[config.mk]
export PLATFORM = asap7
export DESIGN_NAME = kernel_addr_seq
export DESIGN_NICKNAME = d
export VERILOG_FILES = /design/src/rtl/kernel_addr_seq.sv
export SDC_FILE = /design/constraint.sdc
export NUM_CORES = 1
export LEC_CHECK = 0
export BUFFER_PORTS_ARGS = -buffer_cell BUFx2_ASAP7_75t_R
export CAP_MARGIN = 10
export CORE_MARGIN = 1
export CORE_UTILIZATION = 50
export CORNER = TC
export DETAILED_ROUTE_END_ITERATION = 8
export PLACE_DENSITY = 0.71
export SYNTH_ARGS = -nofsm -noshare
export SYNTH_HDL_FRONTEND = slang
export SYNTH_SLANG_ARGS = --single-unit
export TNS_END_PERCENT = 20
[constraint.sdc]
# times in ps, capacitances in fF
create_clock -name clk -period 610 [get_ports clk]
set_clock_uncertainty 15 [all_clocks]
set_input_delay 122 -clock clk [delete_from_list [all_inputs] [get_ports clk]]
set_output_delay 122 -clock clk [all_outputs]
set_load 0.5 [all_outputs]
[src/rtl/kernel_addr_seq.sv]
// kernel_addr_seq
// Descriptor-driven kernel-weight read-address sequencer. A controller loads a
// layer descriptor (offset, words per kernel, kernels per pass, pass count,
// lane mode). The block then streams kernel-ROM addresses under a valid/ready
// handshake, and an abort input can end the run early. Per-lane kernel-select
// codes follow each accepted address SEL_DELAY cycles later, so they line up
// with the ROM read latency.
//
// Ports:
//   clk, reset        clock, synchronous active-high reset
//   cfg_valid/ready   descriptor handshake (ready only in IDLE)
//   cfg_offset        base address of the layer's kernels
//   cfg_row_size      words per kernel
//   cfg_kernels       kernels per pass
//   cfg_repeat        passes over the kernel set
//   cfg_broadcast     0 = lane i gets code i, 1 = all lanes get the pass index
//   abort             terminate the current run (RUN only)
//   addr_valid/ready  address beat handshake
//   read_kernel_addr  kernel-ROM address
//   kernel_select     lane i code at bits [i*SEL_W +: SEL_W]
//   select_valid      kernel_select belongs to a beat SEL_DELAY cycles earlier
//   busy              sequencer not idle
//   done              one-cycle pulse at normal completion
module kernel_addr_seq #(
  parameter int ADDR_W    = 9,
  parameter int LANES     = 4,
  parameter int ROW_W     = 5,
  parameter int KCNT_W    = 5,
  parameter int SEL_DELAY = 2,
  localparam int SEL_W    = (LANES > 1) ? $clog2(LANES) : 1
) (
  input  logic                     clk,
  input  logic                     reset,
  input  logic                     cfg_valid,
  output logic                     cfg_ready,
  input  logic [ADDR_W-1:0]        cfg_offset,
  input  logic [ROW_W-1:0]         cfg_row_size,
  input  logic [KCNT_W-1:0]        cfg_kernels,
  input  logic [KCNT_W-1:0]        cfg_repeat,
  input  logic                     cfg_broadcast,
  input  logic                     abort,
  output logic                     addr_valid,
  input  logic                     addr_ready,
  output logic [ADDR_W-1:0]        read_kernel_addr,
  output logic [LANES*SEL_W-1:0]   kernel_select,
  output logic                     select_valid,
  output logic                     busy,
  output logic                     done
);

  localparam logic [1:0] ST_IDLE = 2'd0;
  localparam logic [1:0] ST_RUN  = 2'd1;
  localparam logic [1:0] ST_DONE = 2'd2;

  localparam int CODE_W = LANES * SEL_W;

  // Lane codes for one beat: lane index in distinct mode, pass index in broadcast mode.
  function automatic logic [CODE_W-1:0] lane_codes(input logic bcast, input logic [KCNT_W-1:0] pass);
    logic [CODE_W-1:0] v;
    v = {CODE_W{1'b0}};
    for (int i = 0; i < LANES; i++) begin
      if (bcast) begin
        v[i*SEL_W +: SEL_W] = SEL_W'(32'(pass) % LANES);
      end else begin
        v[i*SEL_W +: SEL_W] = SEL_W'(i % LANES);
      end
    end
    return v;
  endfunction

  logic [1:0]        state_r, state_nx_s;
  logic [ADDR_W-1:0] offset_r;
  logic [ROW_W-1:0]  row_r;
  logic [KCNT_W-1:0] kern_r;
  logic [KCNT_W-1:0] rep_r;
  logic              bcast_r;

  logic [ROW_W-1:0]  r_r, r_nx_s;
  logic [KCNT_W-1:0] k_r, k_nx_s;
  logic [KCNT_W-1:0] p_r, p_nx_s;
  logic [ADDR_W-1:0] base_r, base_nx_s;
  logic [ADDR_W-1:0] addr_r, addr_nx_s;

  logic cfg_ready_r, addr_valid_r, busy_r, done_r;

  logic [CODE_W-1:0] sel_pipe_r  [SEL_DELAY];
  logic              flag_pipe_r [SEL_DELAY];
  logic [CODE_W-1:0] code_s;

  logic accept_s, beat_s, zero_cfg_s;
  logic row_last_s, kern_last_s, pass_last_s;

  // Handshake qualifiers and end-of-row/kernel/pass detection.
  always_comb begin
    accept_s    = (state_r == ST_IDLE) && cfg_valid;
    // An abort swallows the pending beat, so it never counts as a completed beat.
    beat_s      = (state_r == ST_RUN) && addr_ready && !abort;
    zero_cfg_s  = (cfg_row_size == {ROW_W{1'b0}}) || (cfg_kernels == {KCNT_W{1'b0}}) ||
                  (cfg_repeat == {KCNT_W{1'b0}});
    row_last_s  = (r_r == (row_r - ROW_W'(1)));
    kern_last_s = (k_r == (kern_r - KCNT_W'(1)));
    pass_last_s = (p_r == (rep_r - KCNT_W'(1)));
    code_s      = lane_codes(bcast_r, p_r);
  end

  // Next-state decode.
  always_comb begin
    state_nx_s = state_r;
    case (state_r)
      ST_IDLE: begin
        if (accept_s) begin
          state_nx_s = zero_cfg_s ? ST_DONE : ST_RUN;
        end else begin
          state_nx_s = ST_IDLE;
        end
      end
      ST_RUN: begin
        if (abort) begin
          state_nx_s = ST_IDLE;
        end else if (beat_s && row_last_s && kern_last_s && pass_last_s) begin
          state_nx_s = ST_DONE;
        end else begin
          state_nx_s = ST_RUN;
        end
      end
      ST_DONE: state_nx_s = ST_IDLE;
      default: state_nx_s = ST_IDLE;
    endcase
  end

  // Row/kernel/pass counters and the running kernel base address.
  always_comb begin
    r_nx_s    = r_r;
    k_nx_s    = k_r;
    p_nx_s    = p_r;
    base_nx_s = base_r;
    if (accept_s) begin
      r_nx_s    = {ROW_W{1'b0}};
      k_nx_s    = {KCNT_W{1'b0}};
      p_nx_s    = {KCNT_W{1'b0}};
      base_nx_s = cfg_offset;
    end else if (beat_s) begin
      if (row_last_s) begin
        r_nx_s = {ROW_W{1'b0}};
        if (kern_last_s) begin
          k_nx_s    = {KCNT_W{1'b0}};
          p_nx_s    = p_r + KCNT_W'(1);
          base_nx_s = offset_r;
        end else begin
          k_nx_s    = k_r + KCNT_W'(1);
          p_nx_s    = p_r;
          base_nx_s = base_r + ADDR_W'(row_r);
        end
      end else begin
        r_nx_s = r_r + ROW_W'(1);
      end
    end else begin
      r_nx_s = r_r;
    end
    // Address arithmetic wraps modulo 2^ADDR_W by truncation.
    addr_nx_s = base_nx_s + ADDR_W'(r_nx_s);
  end

  // State, descriptor, counters and registered handshake/status outputs.
  always_ff @(posedge clk) begin
    if (reset) begin
      state_r      <= ST_IDLE;
      offset_r     <= {ADDR_W{1'b0}};
      row_r        <= {ROW_W{1'b0}};
      kern_r       <= {KCNT_W{1'b0}};
      rep_r        <= {KCNT_W{1'b0}};
      bcast_r      <= 1'b0;
      r_r          <= {ROW_W{1'b0}};
      k_r          <= {KCNT_W{1'b0}};
      p_r          <= {KCNT_W{1'b0}};
      base_r       <= {ADDR_W{1'b0}};
      addr_r       <= {ADDR_W{1'b0}};
      cfg_ready_r  <= 1'b1;
      addr_valid_r <= 1'b0;
      busy_r       <= 1'b0;
      done_r       <= 1'b0;
    end else begin
      state_r <= state_nx_s;
      if (accept_s) begin
        offset_r <= cfg_offset;
        row_r    <= cfg_row_size;
        kern_r   <= cfg_kernels;
        rep_r    <= cfg_repeat;
        bcast_r  <= cfg_broadcast;
      end else begin
        offset_r <= offset_r;
      end
      r_r          <= r_nx_s;
      k_r          <= k_nx_s;
      p_r          <= p_nx_s;
      base_r       <= base_nx_s;
      addr_r       <= addr_nx_s;
      // Status outputs are registered copies of the next-state decode.
      cfg_ready_r  <= (state_nx_s == ST_IDLE);
      addr_valid_r <= (state_nx_s == ST_RUN);
      busy_r       <= (state_nx_s != ST_IDLE);
      done_r       <= (state_nx_s == ST_DONE);
    end
  end

  // Select delay line: shifts every clock; idle cycles insert a zero flag and hold the code.
  always_ff @(posedge clk) begin
    if (reset) begin
      for (int i = 0; i < SEL_DELAY; i++) begin
        sel_pipe_r[i]  <= {CODE_W{1'b0}};
        flag_pipe_r[i] <= 1'b0;
      end
    end else begin
      sel_pipe_r[0]  <= beat_s ? code_s : sel_pipe_r[0];
      flag_pipe_r[0] <= beat_s;
      for (int i = 1; i < SEL_DELAY; i++) begin
        sel_pipe_r[i]  <= sel_pipe_r[i-1];
        flag_pipe_r[i] <= flag_pipe_r[i-1];
      end
    end
  end

  assign cfg_ready        = cfg_ready_r;
  assign addr_valid       = addr_valid_r;
  assign busy             = busy_r;
  assign done             = done_r;
  assign read_kernel_addr = addr_r;
  assign kernel_select    = sel_pipe_r[SEL_DELAY-1];
  assign select_valid     = flag_pipe_r[SEL_DELAY-1];

endmodule

**Word level (Yosys, flattened, before mapping)**

Memories as Yosys holds them, arrays and structs flattened.
Cells that the tools add are included.

- Register bits after elaboration: 64
- Memory bits (writable): 18
- Input port bits: 30
- Output and inout bits: 22
- Memories: 2

Memory list:

| memory | depth | bits a word | read ports | clocked after memory_dff | write ports | line | text |
|---|---|---|---|---|---|---|---|
| sel_pipe_r | 2 | 8 | 2 | 0 | 2 | 86 | `logic [CODE_W-1:0] sel_pipe_r [SEL_DELAY];` |
| flag_pipe_r | 2 | 1 | 2 | 0 | 2 | 87 | `logic flag_pipe_r [SEL_DELAY];` |

- $add $sub $neg: 8
- Eq/ne operators: 6
- Mux-type cells: 25
- Bitwise logic cells: 4
- Reductions and logical operators: 18

Operators with widths:

| kind | number |
|---|---|
| $mux 9 | 4 |
| $mux 8 | 3 |
| $mux 5 | 4 |
| $add 9x5->9 | 2 |
| $mux 2 | 8 |
| $add 5x1->5 const B | 3 |
| $eq 5x5->1 | 3 |
| $logic_not 5->1 | 3 |
| $sub 5x1->5 const B | 3 |
| $logic_and 1x1->1 | 6 |
| $mux 1 | 5 |
| $eq 2x1->1 const B | 2 |
| $logic_not 2->1 | 2 |
| $or 1x1->1 | 4 |
| $pmux 2 s2 | 1 |
| $reduce_and 3->1 | 1 |
| $eq 2x2->1 const B | 1 |
| $logic_or 1x1->1 | 2 |
| $reduce_and 2->1 | 1 |
| $reduce_bool 2->1 | 1 |
| $reduce_or 2->1 | 1 |
| $logic_not 1->1 | 1 |

**Depth between registers and ports, before layout**

Gate-level depths: netlist of the first run.

- Depth after elaboration: 10
- Mapped depth: 13

**Worst setup path before layout of the first run**

Ideal clock, no wire load.

- Kind: input to register
- Start point: input port addr_ready
- End point: register addr_r[4], in the netlist read_kernel_addr[4]
- Library setup time: 17.2 ps
- Arrival time: 448.8 ps
- Slack: 128.9 ps
- Stages on the path: 12
- Buffers on the path: 1
- Path through: INVx1 -> OR4x1 -> AOI221x1 -> NAND2x1 -> BUFx2 -> OA211x2 -> NOR2x1 -> FAx1 -> MAJx2 -> OA21x2 -> XNOR2x2 -> AND2x2

- Longest elaborated chain between the ends: 5
- Elaborated cells between the ends (all ways): 7
- Those cells by class: add/sub (1); mux (4); reduce/logical (2)

Ends and longest elaborated chain:

| item | line | text |
|---|---|---|
| from (decl) | 43 | `input logic addr_ready,` |
| $logic_and 1x1->1 (2 in series) | 97 | `beat_s = (state_r == ST_RUN) && addr_ready && !abort;` |
| $mux 9 | 142 | `end else if (beat_s) begin` |
| $mux 9 | 137 | `if (accept_s) begin` |
| named net base_nx_s[1] | 81 | `logic [ADDR_W-1:0] base_r, base_nx_s;` |
| $add 9x5->9 | 161 | `addr_nx_s = base_nx_s + ADDR_W'(r_nx_s);` |
| to (signal assigned) | 177 | `addr_r <= {ADDR_W{1'b0}};` |
| to (signal assigned) | 197 | `addr_r <= addr_nx_s;` |
| to (decl) | 82 | `logic [ADDR_W-1:0] addr_r, addr_nx_s;` |

The timed path passes the listed nets, and every way through them passes these cells.
A chain may end at the register's enable or synchronous reset.

**Worst setup path in the final report of the first run**

- Start point: register row_r[2]
- End point: register addr_r[4], in the netlist read_kernel_addr[4]

- Longest elaborated chain between the ends: 6
- Elaborated cells between the ends (all ways): 11
- Those cells by class: add/sub (3); eq/ne (1); mux (7)

Ends and longest elaborated chain:

| item | line | text |
|---|---|---|
| from (decl) | 73 | `logic [ROW_W-1:0] row_r;` |
| from (signal assigned) | 169 | `row_r <= {ROW_W{1'b0}};` |
| from (signal assigned) | 186 | `row_r <= cfg_row_size;` |
| $sub 5x1->5 | 100 | `row_last_s = (r_r == (row_r - ROW_W'(1)));` |
| $eq 5x5->1 | 100 |  |
| $mux 9 | 143 | `if (row_last_s) begin` |
| $mux 9 | 142 |  |
| $mux 9 | 137 |  |
| named net base_nx_s[1] | 81 |  |
| $add 9x5->9 | 161 |  |

The timed path passes the listed nets, and every way through them passes these cells.

==> metrics list, run 1 <==
* Final weighted congestion in routability-driven placement: 0.5980
* Die area: 167.9 sq um
* Commonest cells in the netlist: DFFHQNx1, INVx1, NOR2x1
* Maximum fanout along the worst path: 12
* Vertical die dimension: 12.96 microns
* Ratio of final minimum period to clock period: 0.8070
- Counting tap cells, the placed design contains a total of 564 instances.
- Of the post-synthesis cell area, the dominant cell type holds 0.3497.
* Number of buffers created by CTS: 9
* Number of warnings issued by yosys: 1
* Horiz. Die Dim: 12.96 microns
- Final-report max-slew violation count: 0
- Status: finished, final reports clean
- Clock-pin slew on the worst setup and hold paths: 26 ps
* Synth unique cells: 41
- The synthesized design contains 72 register bits.
- The first TritonRoute pass finished after 4 iterations.
- After synthesis, the mean cell area works out to 0.1320 sq um.
* Post-synthesis instance area: 60.04 sq um
- Critical Path Start Type: register
- Instance count of the mapped netlist: 455
- Row generation in the floorplan step produced 40 rows.
- For hold timing, the worst endpoint is flag_pipe_r[0][1]$_SDFF_PP0_.
- Across the run, the number of max-cap violations was 0.
- No sink is reached through more buffers than the 2 on the longest clock path.
- After routing, the total negative slack on setup checks comes to 0 ps.
- Violation count after the first detailed-routing iteration: 105
- The final hold violation count is 0.
- Of all cell types, the one taking the most synthesized area is DFFHQNx1.
* Final core utilization: 0.5676
- Core Region: 117.8 sq um
* Most numerous cell in the Yosys netlist: DFFHQNx1
- Initial core utilization: 0.5097
- Post CTS Setup Buffer Count: 0
- Measured in cells, the most critical reg-to-reg path has a length of 11.
* Final setup violating endpoints: 0
* Max H-tree Level: 3
- Post-cts resize count: 0
- Total routed wirelength: 1093 microns
- Post-layout net count: 527
* Clock Tree Root: BUFx4
* Cell leakage power: 56.25 nW
* Clock network latency to the later pin of the worst-skew pair: 64 ps
- Summing over every cut layer, the via total after detailed routing is 4105.
- During placement, the flow inserted port buffers numbering 51.
* Routed len/inst: 1.884 microns
- In the final layout, the share of cells above drive strength 1 is 0.3960.
- The min-delay analysis places its worst path in the category reg -> reg.
- By startpoint and endpoint, the worst setup path is classified as reg -> reg.
* Worst R2R Start: row_r[2]$_SDFFE_PP0P_
* Number of design rule violations left after detail routing: 0
* Slew Limit Headroom: 0.3612
* Cts-stage hold buffer count: 0
- Endpoint of the worst register-to-register path: read_kernel_addr[4]$_SDFF_PP0_
* Startpoint of the lowest-slack hold path: flag_pipe_r[0][0]$_SDFF_PP0_
- Global-route congestion overflow total: 0
- Diodes inserted: 0
- Among all flip-flop cells after synthesis, the most frequent one is DFFHQNx1.
- Global-route usage over all layers: 0.08094
- Ranked by total cell area, the synthesized netlist is headed by DFFHQNx1, OA211x2, XNOR2x2.
* Non-filler instance count after layout: 580
- Shortest period the worst path allows: 492.3 ps
* Async S/R FF share, synth: 0
* Sequential-to-total area share from yosys stat: 0.3497
- Worst Path Required: 654 ps
- The layout has 619 filler cells.
* Crit path capture type: register
* Number of I/O pins: 52
- Setup repair after global routing left no endpoint under its margin.
- After detailed routing, the number of vias per cell comes to 7.078.
* Clk sinks: 72
- The first global-routing pass estimated 1739 microns of wire.
- For this design the ratio of total power to cell area is 5049 mW/mm^2.
- Based on the critical path, the design can be clocked at up to 2.031 GHz.
- Vias in the first global route: 3782
- Clock tree from TritonCTS: done
- Area Overhead vs Synth: 11.37%
- Remaining antenna violation count after routing: 0
* Max IR drop VDD: 2754 uV
* Hold Path Cell Cnt: 1
- The worst register-to-register path has a setup slack of 118 ps.
- STA puts the critical path data arrival time at 537 ps.
- Measured slew at the worst slew-check pin: 204.4 ps
* Largest net degree at the start of global routing: 33
- Total nets after synthesis: 487
- The wire-length estimate of the detail-placed layout is 837.9 microns.
[area by class of cell]
| type | count | area (sq um) | share of cell area |
|---|---|---|---|
| Sequential cell | 72 | 21.00 | 0.3140 |
| Tap cell | 80 | 2.333 | 0.03489 |
| Multi-Input combinational cell | 310 | 34.86 | 0.5214 |
| Inverter | 46 | 2.041 | 0.03053 |
| Timing Repair Buffer | 56 | 4.155 | 0.06215 |
| Clock inverter | 5 | 0.9185 | 0.01374 |
| Clock buffer | 11 | 1.560 | 0.02333 |
[flip-flops by register name, summed over array words and instances, names as in the netlist, 2 cells and up]
signal / count
read_kernel_addr: 9
p_r: 5
rep_r: 5
base_r: 9
sel_pipe_r: 8
flag_pipe_r: 2
k_r: 5
row_r: 5
offset_r: 9
kern_r: 5
r_r: 5
[critical path, cell delays in order, from the launching register on]
cell and delay, ps:
DFFHQNx1 83, XOR2x2 43, NOR2x1 17, AOI221x1 48
NAND2x1 74, OA211x2 49, NOR2x1 17, FAx1 34
MAJx2 32, OA21x2 21, XNOR2x2 33, AND2x2 18
[cell usage in the layout (no fill, tap or decap), types with 20 or more instances in the layout]
| cell type | count |
|---|---|
| OR3x1 | 21 |
| AND3x1 | 24 |
| AND2x2 | 20 |
| XNOR2x2 | 20 |
| NAND2x1 | 30 |
| INVx1 | 44 |
| OA211x2 | 28 |
| NOR2x1 | 35 |
| DFFHQNx1 | 72 |
| BUFx2 | 51 |
[cells by family (layout without fill, tap and decap cells)]
group                      after synthesis  in the layout  synth area share
and+or+nand+nor                        169            169            0.2586
xor gates and xnor gates                35             35           0.09471
buffers and inverters                   73            118           0.06969
DFF                                     72             72            0.3497
adders and majority gates                7              7           0.01773
AOI/OAI and AO/OA                       99             99            0.2096
[routing by layer]
layer,routed length (microns),GRT usage,vias to the layer above
M7,0,0,-
M4,88,0.02632,42
M1,-,-,1634
M3,543,0.1683,219
M6,0,0,0
M2,430,0.1745,2210
M5,30,0.02472,0
[power by group]
group	internal, mW	switching [mW]	total, mW
Sequential	0.149	0.00823	0.157
Clock	0.0548	0.0572	0.112
Combinational	0.0357	0.0328	0.0685
[how the worst max path moves through the flow]
stage                          start                              to  slack [ps]  depth (start not counted)
4_1_cts        row_r[2]$_SDFFE_PP0P_  read_kernel_addr[4]$_SDFF_PP0_         123                         11
3_3_place_gp              addr_ready  read_kernel_addr[8]$_SDFF_PP0_          87                         10
2_1_floorplan             addr_ready  read_kernel_addr[4]$_SDFF_PP0_         129                         12
6_report       row_r[2]$_SDFFE_PP0P_  read_kernel_addr[4]$_SDFF_PP0_         118                         11
3_5_place_dp              addr_ready  read_kernel_addr[8]$_SDFF_PP0_          82                         10
5_1_grt        row_r[2]$_SDFFE_PP0P_  read_kernel_addr[4]$_SDFF_PP0_          99                         11
[metrics by stage]
step                total power [mW]  hold slack, ps  instance area (sq um)  setup slack [ps]
finish                        0.3376           33.34                  66.86             117.7
global route                  0.3464           36.97                  66.86             99.00
CTS                           0.3386           33.68                  66.86             123.4
detailed placement            0.2313           34.15                  64.39             82.28
global placement              0.2307           33.95                  64.39             87.20
floorplan                     0.2206           33.86                  60.04             128.9
No activity file was read; power rests on OpenSTA's default activity.
==> run 2: changes to the inputs <==
--- a/config.mk
+++ b/config.mk
@@ -11,7 +11,7 @@
 export CORE_UTILIZATION = 50
 export CORNER = TC
 export DETAILED_ROUTE_END_ITERATION = 8
-export PLACE_DENSITY = 0.71
+export PLACE_DENSITY = 0.74
 export SYNTH_ARGS = -nofsm -noshare
 export SYNTH_HDL_FRONTEND = slang
 export SYNTH_SLANG_ARGS = --single-unit
==> constraint.sdc (replaced) <==
# times in ps, capacitances in fF
create_clock -name clk -period 410 [get_ports clk]
set_clock_uncertainty 15 [all_clocks]
set_input_delay 82 -clock clk [delete_from_list [all_inputs] [get_ports clk]]
set_output_delay 82 -clock clk [all_outputs]
set_load 0.5 [all_outputs]
==> metrics list, run 2 (synthesized netlist as in run 1, its figures left out) <==
- GR M2 Demand/Resource: 0.2048 (was 0.1745)
- Setup repair after global routing missed its margin: true (was false)
- Cts-stage hold buffer count: 0 (unchanged)
* Failing checks: setup timing
- The DRC violation count after routing came to 0 (unchanged).
- The cell at the root of the clock tree was BUFx4 (unchanged).
- The total global-route track usage is 0.09204 (was 0.08094).
- Max IR drop VDD: 4465 uV (was 2754 uV)
* Number of placement rows: 40 (unchanged)
- Number of buffers created by CTS: 9 (unchanged)
- The worst setup slack before clock tree synthesis was -51.23 ps (was 82.28 ps).
- Slew Limit Headroom: 0.5847 (was 0.3612)
- Global-route congestion overflow total: 0 (unchanged)
* Hold violation total from the final report: 0 (unchanged)
- Initial core utilization: 0.5097 (unchanged)
* Count of vias placed by the detailed router: 4421 (was 4105)
- The highest achievable clock rate was 2.223 GHz (was 2.031 GHz).
- Drt via density: 6.698 (was 7.078)
* Global-route wire length before repair: 1951 microns (was 1739 microns)
- The launching element type of the critical path is a register (unchanged).
- Kind of critical path: reg -> reg (unchanged)
- The post-route minimum period came to 449.9 ps (was 492.3 ps).
- The CTS tree is done (unchanged).
* Global routing usage on M3: 0.1883 (was 0.1683)
- The nature of the critical path endpoint is a register (unchanged).
* Layer carrying the most global-route usage: M2 (unchanged)
- The number of H-tree levels came to 3 (unchanged).
* CP Data Arrival Time: 487 ps (was 537 ps)
* Measured slew at the worst slew-check pin: 132.9 ps (was 204.4 ps)
- Most frequent standard cell in the layout excluding fill and tap cells: BUFx3 (was DFFHQNx1)
- The layout overhead on the synthesized area was 22.20% (was 11.37%).
- The number of diodes added for antenna fixing was 0 (unchanged).
* DP Cell Count: 640 (was 564)
* Area of the multi-input gates: 34.86 sq um (unchanged)
* Final-report max-slew violation count: 0 (unchanged)
- Vias in the first global route: 4180 (was 3782)
* Worst-case clock buffer depth: 2 (unchanged)
- Violation count after the first detailed-routing iteration: 80 (was 105)
- Register area: 21.01 sq um (was 21.00 sq um)
- # port buffers: 51 (unchanged)
- The die boundary height came to 12.96 microns (unchanged).
- DP HPWL: 973.9 microns (was 837.9 microns)
- The worst hold margin was 24.24 ps (was 33.34 ps).
- The global routing usage on M4 was 0.02536 (was 0.02632).
* Total routed wirelength: 1206 microns (was 1093 microns)
- Clock-pin slew on the worst setup and hold paths: 24 ps (was 26 ps)
- Die area: 167.9 sq um (unchanged)
* Number of I/O pins: 52 (unchanged)
- Clk sinks: 72 (unchanged)
- Final weighted congestion in routability-driven placement: 0.6160 (was 0.5980)
- The post-route antenna net violation count was 0 (unchanged).
* Pwr per Cell Area: 6988 mW/mm^2 (was 5049 mW/mm^2)
* Status: complete, but fails checks (was finished, final reports clean)
* Horiz. Die Dim: 12.96 microns (unchanged)
- Cell leakage power: 69.05 nW (was 56.25 nW)
- The post-route core utilization came to 0.6228 (was 0.5676).
- Clock network latency to the later pin of the worst-skew pair: 64 ps (about the same)
* Core Region: 117.8 sq um (unchanged)
- Maximum fanout along the worst path: 7 (was 12)
- The average wire per cell in the routed design was 1.827 microns (was 1.884 microns).
* Setup slack after layout: -39.94 ps (was 117.7 ps)
* Final setup violating endpoints: 8 (was 0)
* Worst Path Required: 447 ps (was 654 ps)
- Post-layout net count: 607 (was 527)
* Count of TritonRoute iterations in the first routing pass: 4 (unchanged)
- Non-filler instance count after layout: 660 (was 580)
- The final-layout fill cell count came to 602 (was 619).
* Ratio of cells with drive above 1 in the final layout: 0.4810 (was 0.3960)
- The pin count of the biggest net entering global routing came to 24 (was 33).
- Class of the tightest hold or removal check: in -> reg (was reg -> reg)
- Highest-count cells in the layout ignoring fill and taps: BUFx3, DFFHQNx1, BUFx2, INVx1, NOR2x1 (was DFFHQNx1, BUFx2, INVx1, NOR2x1, NAND2x1)
* Number of violations of the max-capacitance limit: 0 (unchanged)
- The final period utilization is 1.097 (was 0.8070).
-- run 2: per-layer routing --
metal	routed length, microns	up-vias
M7	0	-
M6	0	0
M5	34	0
M4	116	35
M3	604	253
M2	450	2339
M1	-	1794
-- run 2: final cells by class --
cell class | count | area share
Multi-Input combinational cell | 310 | 0.4752
Sequential cell | 72 | 0.2864
Timing Repair Buffer | 136 | 0.1528
Tap cell | 80 | 0.03180
Inverter | 46 | 0.02782
Clock buffer | 13 | 0.02265
Clock inverter | 3 | 0.003378
-- run 2: worst max-delay path: stages, from the launching register on --
cell and delay, ps:
DFFHQNx1 61, NOR2x1 19, FAx1 35, MAJx2 33
MAJx2 24, XNOR2x2 35, OA31x2 26, OR4x1 40
AO31x2 30, AO211x2 26, OAI21x1 28, AND5x1 46
AO21x2 18
-- run 2: final timing paths --
kind                           startpoint                              to  slack [ps]  cells past startpoint
max reg2reg          base_r[0]$_SDFF_PP0_  read_kernel_addr[8]$_SDFF_PP0_         -40                     12
max                  base_r[0]$_SDFF_PP0_  read_kernel_addr[8]$_SDFF_PP0_         -40                     12
min                                 reset        offset_r[1]$_SDFFE_PP0P_          24                      2
min reg2reg  flag_pipe_r[0][0]$_SDFF_PP0_    flag_pipe_r[0][1]$_SDFF_PP0_          36                      1
-- run 2: through the flow --
stage / total power [mW] / instance area, sq um / setup TNS (ps)
after floorplan: 0.3281 / 60.04 / -203.7
after global placement: 0.3649 / 71.09 / -286.4
after detailed placement: 0.3665 / 71.09 / -330.9
after CTS: 0.5146 / 73.19 / -198.6
after global routing: 0.5290 / 73.37 / -304.5
final: 0.5127 / 73.37 / -187.6
-- run 2: repair_timing --
action,in CTS,in global routing
setup buffers,2,2
gates resized for setup,1,0
pin swaps,12,4
setup endpoints to repair,8,10
-- run 2: power breakdown --
group	switching, mW	internal (mW)	total, mW
clock network	0.0755	0.0782	0.154
registers	0.00898	0.222	0.231
logic	0.0577	0.0706	0.128
total	0.142	0.370	0.513
==> run 3: changes to the inputs <==
--- a/config.mk
+++ b/config.mk
@@ -5,7 +5,8 @@
 export SDC_FILE = /design/constraint.sdc
 export NUM_CORES = 1
 export LEC_CHECK = 0
-export BUFFER_PORTS_ARGS = -buffer_cell BUFx2_ASAP7_75t_R
+export ABC_AREA = 1
+export BUFFER_PORTS_ARGS = -buffer_cell BUFx4_ASAP7_75t_R
 export CAP_MARGIN = 10
 export CORE_MARGIN = 1
 export CORE_UTILIZATION = 50
==> metrics list, run 3 <==
- The number of ports placed on the die boundary is 52 (unchanged).
- The leakage power summed over all cells was 85.25 nW (was 69.05 nW).
- The required time at the worst-slack endpoint is 447 ps (about the same).
* Final core utilization: 0.6493 (was 0.6228)
* Sequential-to-total area share from yosys stat: 0.3085 (was 0.3497)
* Critical Path Start Type: register (unchanged)
- The number of H-tree levels was 3 (unchanged).
* Clock tree from TritonCTS: done (unchanged)
- The share of synthesized registers carrying an async set or reset was 0 (unchanged).
- The average via count per standard cell came to 6.348 (was 6.698).
* Most frequently used flop master after synthesis: DFFHQNx1 (unchanged)
- The number of diodes added for antenna fixing is 0 (unchanged).
- The share of post-route cells with drive strength above 1 was 0.4189 (was 0.4810).
- The worst hold margin came to 29.67 ps (was 24.24 ps).
- The critical-path cell with the highest stage delay is DFFHQNx2 (was DFFHQNx1).
- The critical path arrival came to 477 ps (was 487 ps).
- # port buffers: 51 (unchanged)
- The top cell family by delay on the critical path is simple AND/OR/NAND/NOR gates (was compound AO/OA/AOI/OAI gates).
* Maximum operating frequency: 2.270 GHz (was 2.223 GHz)
* Net switching component of the power: 0.1632 mW (was 0.1422 mW)
* Setup repair after global routing missed its margin: true (unchanged)
- The clock-pin transition on the worst setup and hold timing paths was 26 ps (was 24 ps).
- Clock Tree Root: BUFx4 (unchanged)
* Max IR drop VDD: 2705 uV (was 4465 uV)
- The length of the first detailed-routing pass in iterations was 3 (was 4).
- The final global-route overflow total came to 0 (unchanged).
- Highest-count cells in the layout ignoring fill and taps: INVx1, BUFx3, DFFHQNx1, BUFx4, NOR2x1 (was BUFx3, DFFHQNx1, BUFx2, INVx1, NOR2x1).
- Cts-stage hold buffer count: 0 (unchanged)
- Crit path capture type: register (unchanged)
* Clk sinks: 72 (unchanged)
- The number of design-rule violations left by the first detailed-router iteration was 87 (was 80).
- The final count of negative-setup-slack endpoints is 7 (was 8).
- Post-synthesis instance area: 68.06 sq um (was 60.04 sq um)
- The final hold violation count was 0 (unchanged).
* Final weighted congestion in routability-driven placement: 0.5722 (was 0.6160)
- Area Overhead vs Synth: 25.60% (was 22.20%)
* Part of the total power dissipated in sequential elements: 0.420 (was 0.450)
- Area leader, netlist: DFFHQNx1 (unchanged)
- The routed via count is 5034 (was 4421).
- The wire length of the first global-routing pass came to 2245 microns (was 1951 microns).
- The final period utilization is 1.075 (was 1.097).
- The power density normalized to cell area is 6359 mW/mm^2 (was 6988 mW/mm^2).
* Setup slack after layout: -30.62 ps (was -39.94 ps)
- Horiz. Die Dim: 13.67 microns (was 12.96 microns)
* Share of power burned in combinational logic: 0.289 (was 0.250)
- Clock share of power: 0.291 (was 0.300)
- The post-route antenna net violation count is 0 (unchanged).
- Largest net degree at the start of global routing: 20 (was 24)
- Fraction of power spent switching nets: 0.3002 (was 0.2773)
- The count of buffer and inverter cells on the critical path is 3 (was 0).
- The number of pins exceeding their max-slew limit in the final report was 0 (unchanged).
* Leading post-synthesis cells by cell area: DFFHQNx1, NOR2x1, INVx1 (was DFFHQNx1, OA211x2, XNOR2x2)
- The worst min-delay path class was in -> reg (unchanged).
* Maximum cell stage delay along the critical path: 81 ps (was 61 ps)
- Number of placement rows: 42 (was 40)
* Post-place instance area: 82.55 sq um (was 71.09 sq um)
- Fin Setup TNS: -151.9 ps (was -187.6 ps)
- Most numerous cell in the Yosys netlist: INVx1 (was DFFHQNx1)
- Instance count of the mapped netlist: 563 (was 455)
* Total nets after synthesis: 595 (was 487)
- The starting density of the core came to 0.5169 (was 0.5097).
* Clock network latency to the later pin of the worst-skew pair: 64 ps (about the same)
* Commonest cells in the netlist: INVx1, DFFHQNx1, NOR2x1 (was DFFHQNx1, INVx1, NOR2x1)
- Failing checks: setup timing (unchanged)
* Shortest period the worst path allows: 440.6 ps (was 449.9 ps)
- The commonest non-fill, non-tap cell in the layout is INVx1 (was BUFx3).
- Post-layout net count: 737 (was 607)
- Number of buffers created by CTS: 9 (unchanged)
* Worst-case clock buffer depth: 2 (unchanged)
- The most frequent cell on the critical path is NOR2x1 (was MAJx2).
- Total internal power: 0.3803 mW (was 0.3704 mW)
- Core Region: 131.7 sq um (was 117.8 sq um)
- Slew Limit Headroom: 0.6965 (was 0.5847)
- Global-route usage over all layers: 0.09415 (was 0.09204)
- Maximum fanout along the worst path: 6 (was 7)
* Number of warnings issued by yosys: 1 (unchanged)
- The average wire per cell in the routed design was 1.702 microns (was 1.827 microns).
- The synthesized flop and latch total is 72 (unchanged).
* Number of design rule violations left after detail routing: 0 (unchanged)
- Status: complete, but fails checks (unchanged)
- Top-area cell type share of the netlist area: 0.3085 (was 0.3497)
- CP cell instances: NAND2x1 -> NOR2x1 -> BUFx3 -> OAI21x1 -> NOR2x1 -> NOR2x1 -> NOR2x2 -> NOR2x1 -> BUFx6f -> NAND2x1 -> AO31x2 -> NAND2x2 -> INVx2 -> NAND3x1 -> OAI21x1 -> XOR2x1 -> NOR2x2 (was NOR2x1 -> FAx1 -> MAJx2 -> MAJx2 -> XNOR2x2 -> OA31x2 -> OR4x1 -> AO31x2 -> AO211x2 -> OAI21x1 -> AND5x1 -> AO21x2)
- DP HPWL: 1120 microns (was 973.9 microns)
* Synth unique cells: 39 (was 41)
- The number of global-route vias before repair was 5003 (was 4180).
- The die area is 186.8 sq um (was 167.9 sq um).
- Final Cell Area: 85.48 sq um (was 73.37 sq um)
- Mean cell area of the mapped netlist: 0.1209 sq um (was 0.1320 sq um)
- The actual transition at the worst max-transition pin came to 97.13 ps (was 132.9 ps).
* Vertical die dimension: 13.67 microns (was 12.96 microns)
* Fill count: 671 (was 602)
- The number of max-cap violations is 0 (unchanged).
* Total routed wirelength: 1350 microns (was 1206 microns)
- The startpoint-to-endpoint class of the critical path is reg -> reg (unchanged).
[run 3: what timing repair did]
item                                    4_1_cts  5_1_grt
pin swaps                                    13        1
resized for setup                            10        0
hold endpoints to repair                      0        0
endpoints found under the setup margin       10       11
cloned                                        0        0
setup buffers                                 6        0
[run 3: path summary, 6_finish.rpt]
path / from / end / slack, ps / depth (start not counted)
max: kern_r[1]$_SDFFE_PP0P_ / read_kernel_addr[7]$_SDFF_PP0_ / -31 / 17
min: cfg_row_size[2] / row_r[2]$_SDFFE_PP0P_ / 30 / 2
max reg2reg: kern_r[1]$_SDFFE_PP0P_ / read_kernel_addr[7]$_SDFF_PP0_ / -31 / 17
min reg2reg: flag_pipe_r[0][0]$_SDFF_PP0_ / flag_pipe_r[0][1]$_SDFF_PP0_ / 35 / 1
[run 3: per-stage QoR]
| stage | instances | total power, mW | worst slack (ps) |
|---|---|---|---|
| after floorplan | 563 | 0.3473 | -27.43 |
| after global placement | 772 | 0.3905 | -37.84 |
| after detailed placement | 772 | 0.3927 | -44.82 |
| after CTS | 793 | 0.5458 | -31.75 |
| after global routing | 793 | 0.5583 | -50.57 |
| final | 793 | 0.5436 | -30.62 |
[run 3: routing by layer]
metal	track usage	up-vias	wire length, microns
M1	-	2061	-
M2	0.1977	2680	496
M3	0.2084	238	706
M5	0.02774	0	45
M6	0	0	0
M4	0.02067	55	102
M7	0	-	0
[run 3: area by class of cell]
cell class	count	area, sq um	share of cell area
inverters	102	4.564	0.05339
multi-input cells	361	40.05	0.4685
repair buffers	159	15.47	0.1810
flip-flops and latches	72	21.02	0.2459
clock buffers	13	1.706	0.01996
well taps	84	2.449	0.02865
clock inverters	2	0.2187	0.002558
[run 3: cell families after synthesis]
family,synth area share
AND/OR/NAND/NOR,0.2708
adder cells (fa/ha/maj),0.007926
XOR/XNOR,0.07348
buffers and inverters,0.1078
AO/OA/AOI/OAI,0.2316
flip-flops,0.3085
[run 3: power groups by stage]
stage / clock [mW] / sequential [mW] / combinational (mW)
6_report: 0.158 / 0.228 / 0.157
2_1_floorplan: 0 / 0.236 / 0.112
3_3_place_gp: 0 / 0.237 / 0.154
3_5_place_dp: 0 / 0.237 / 0.156
5_1_grt: 0.165 / 0.229 / 0.164
4_1_cts: 0.160 / 0.228 / 0.158
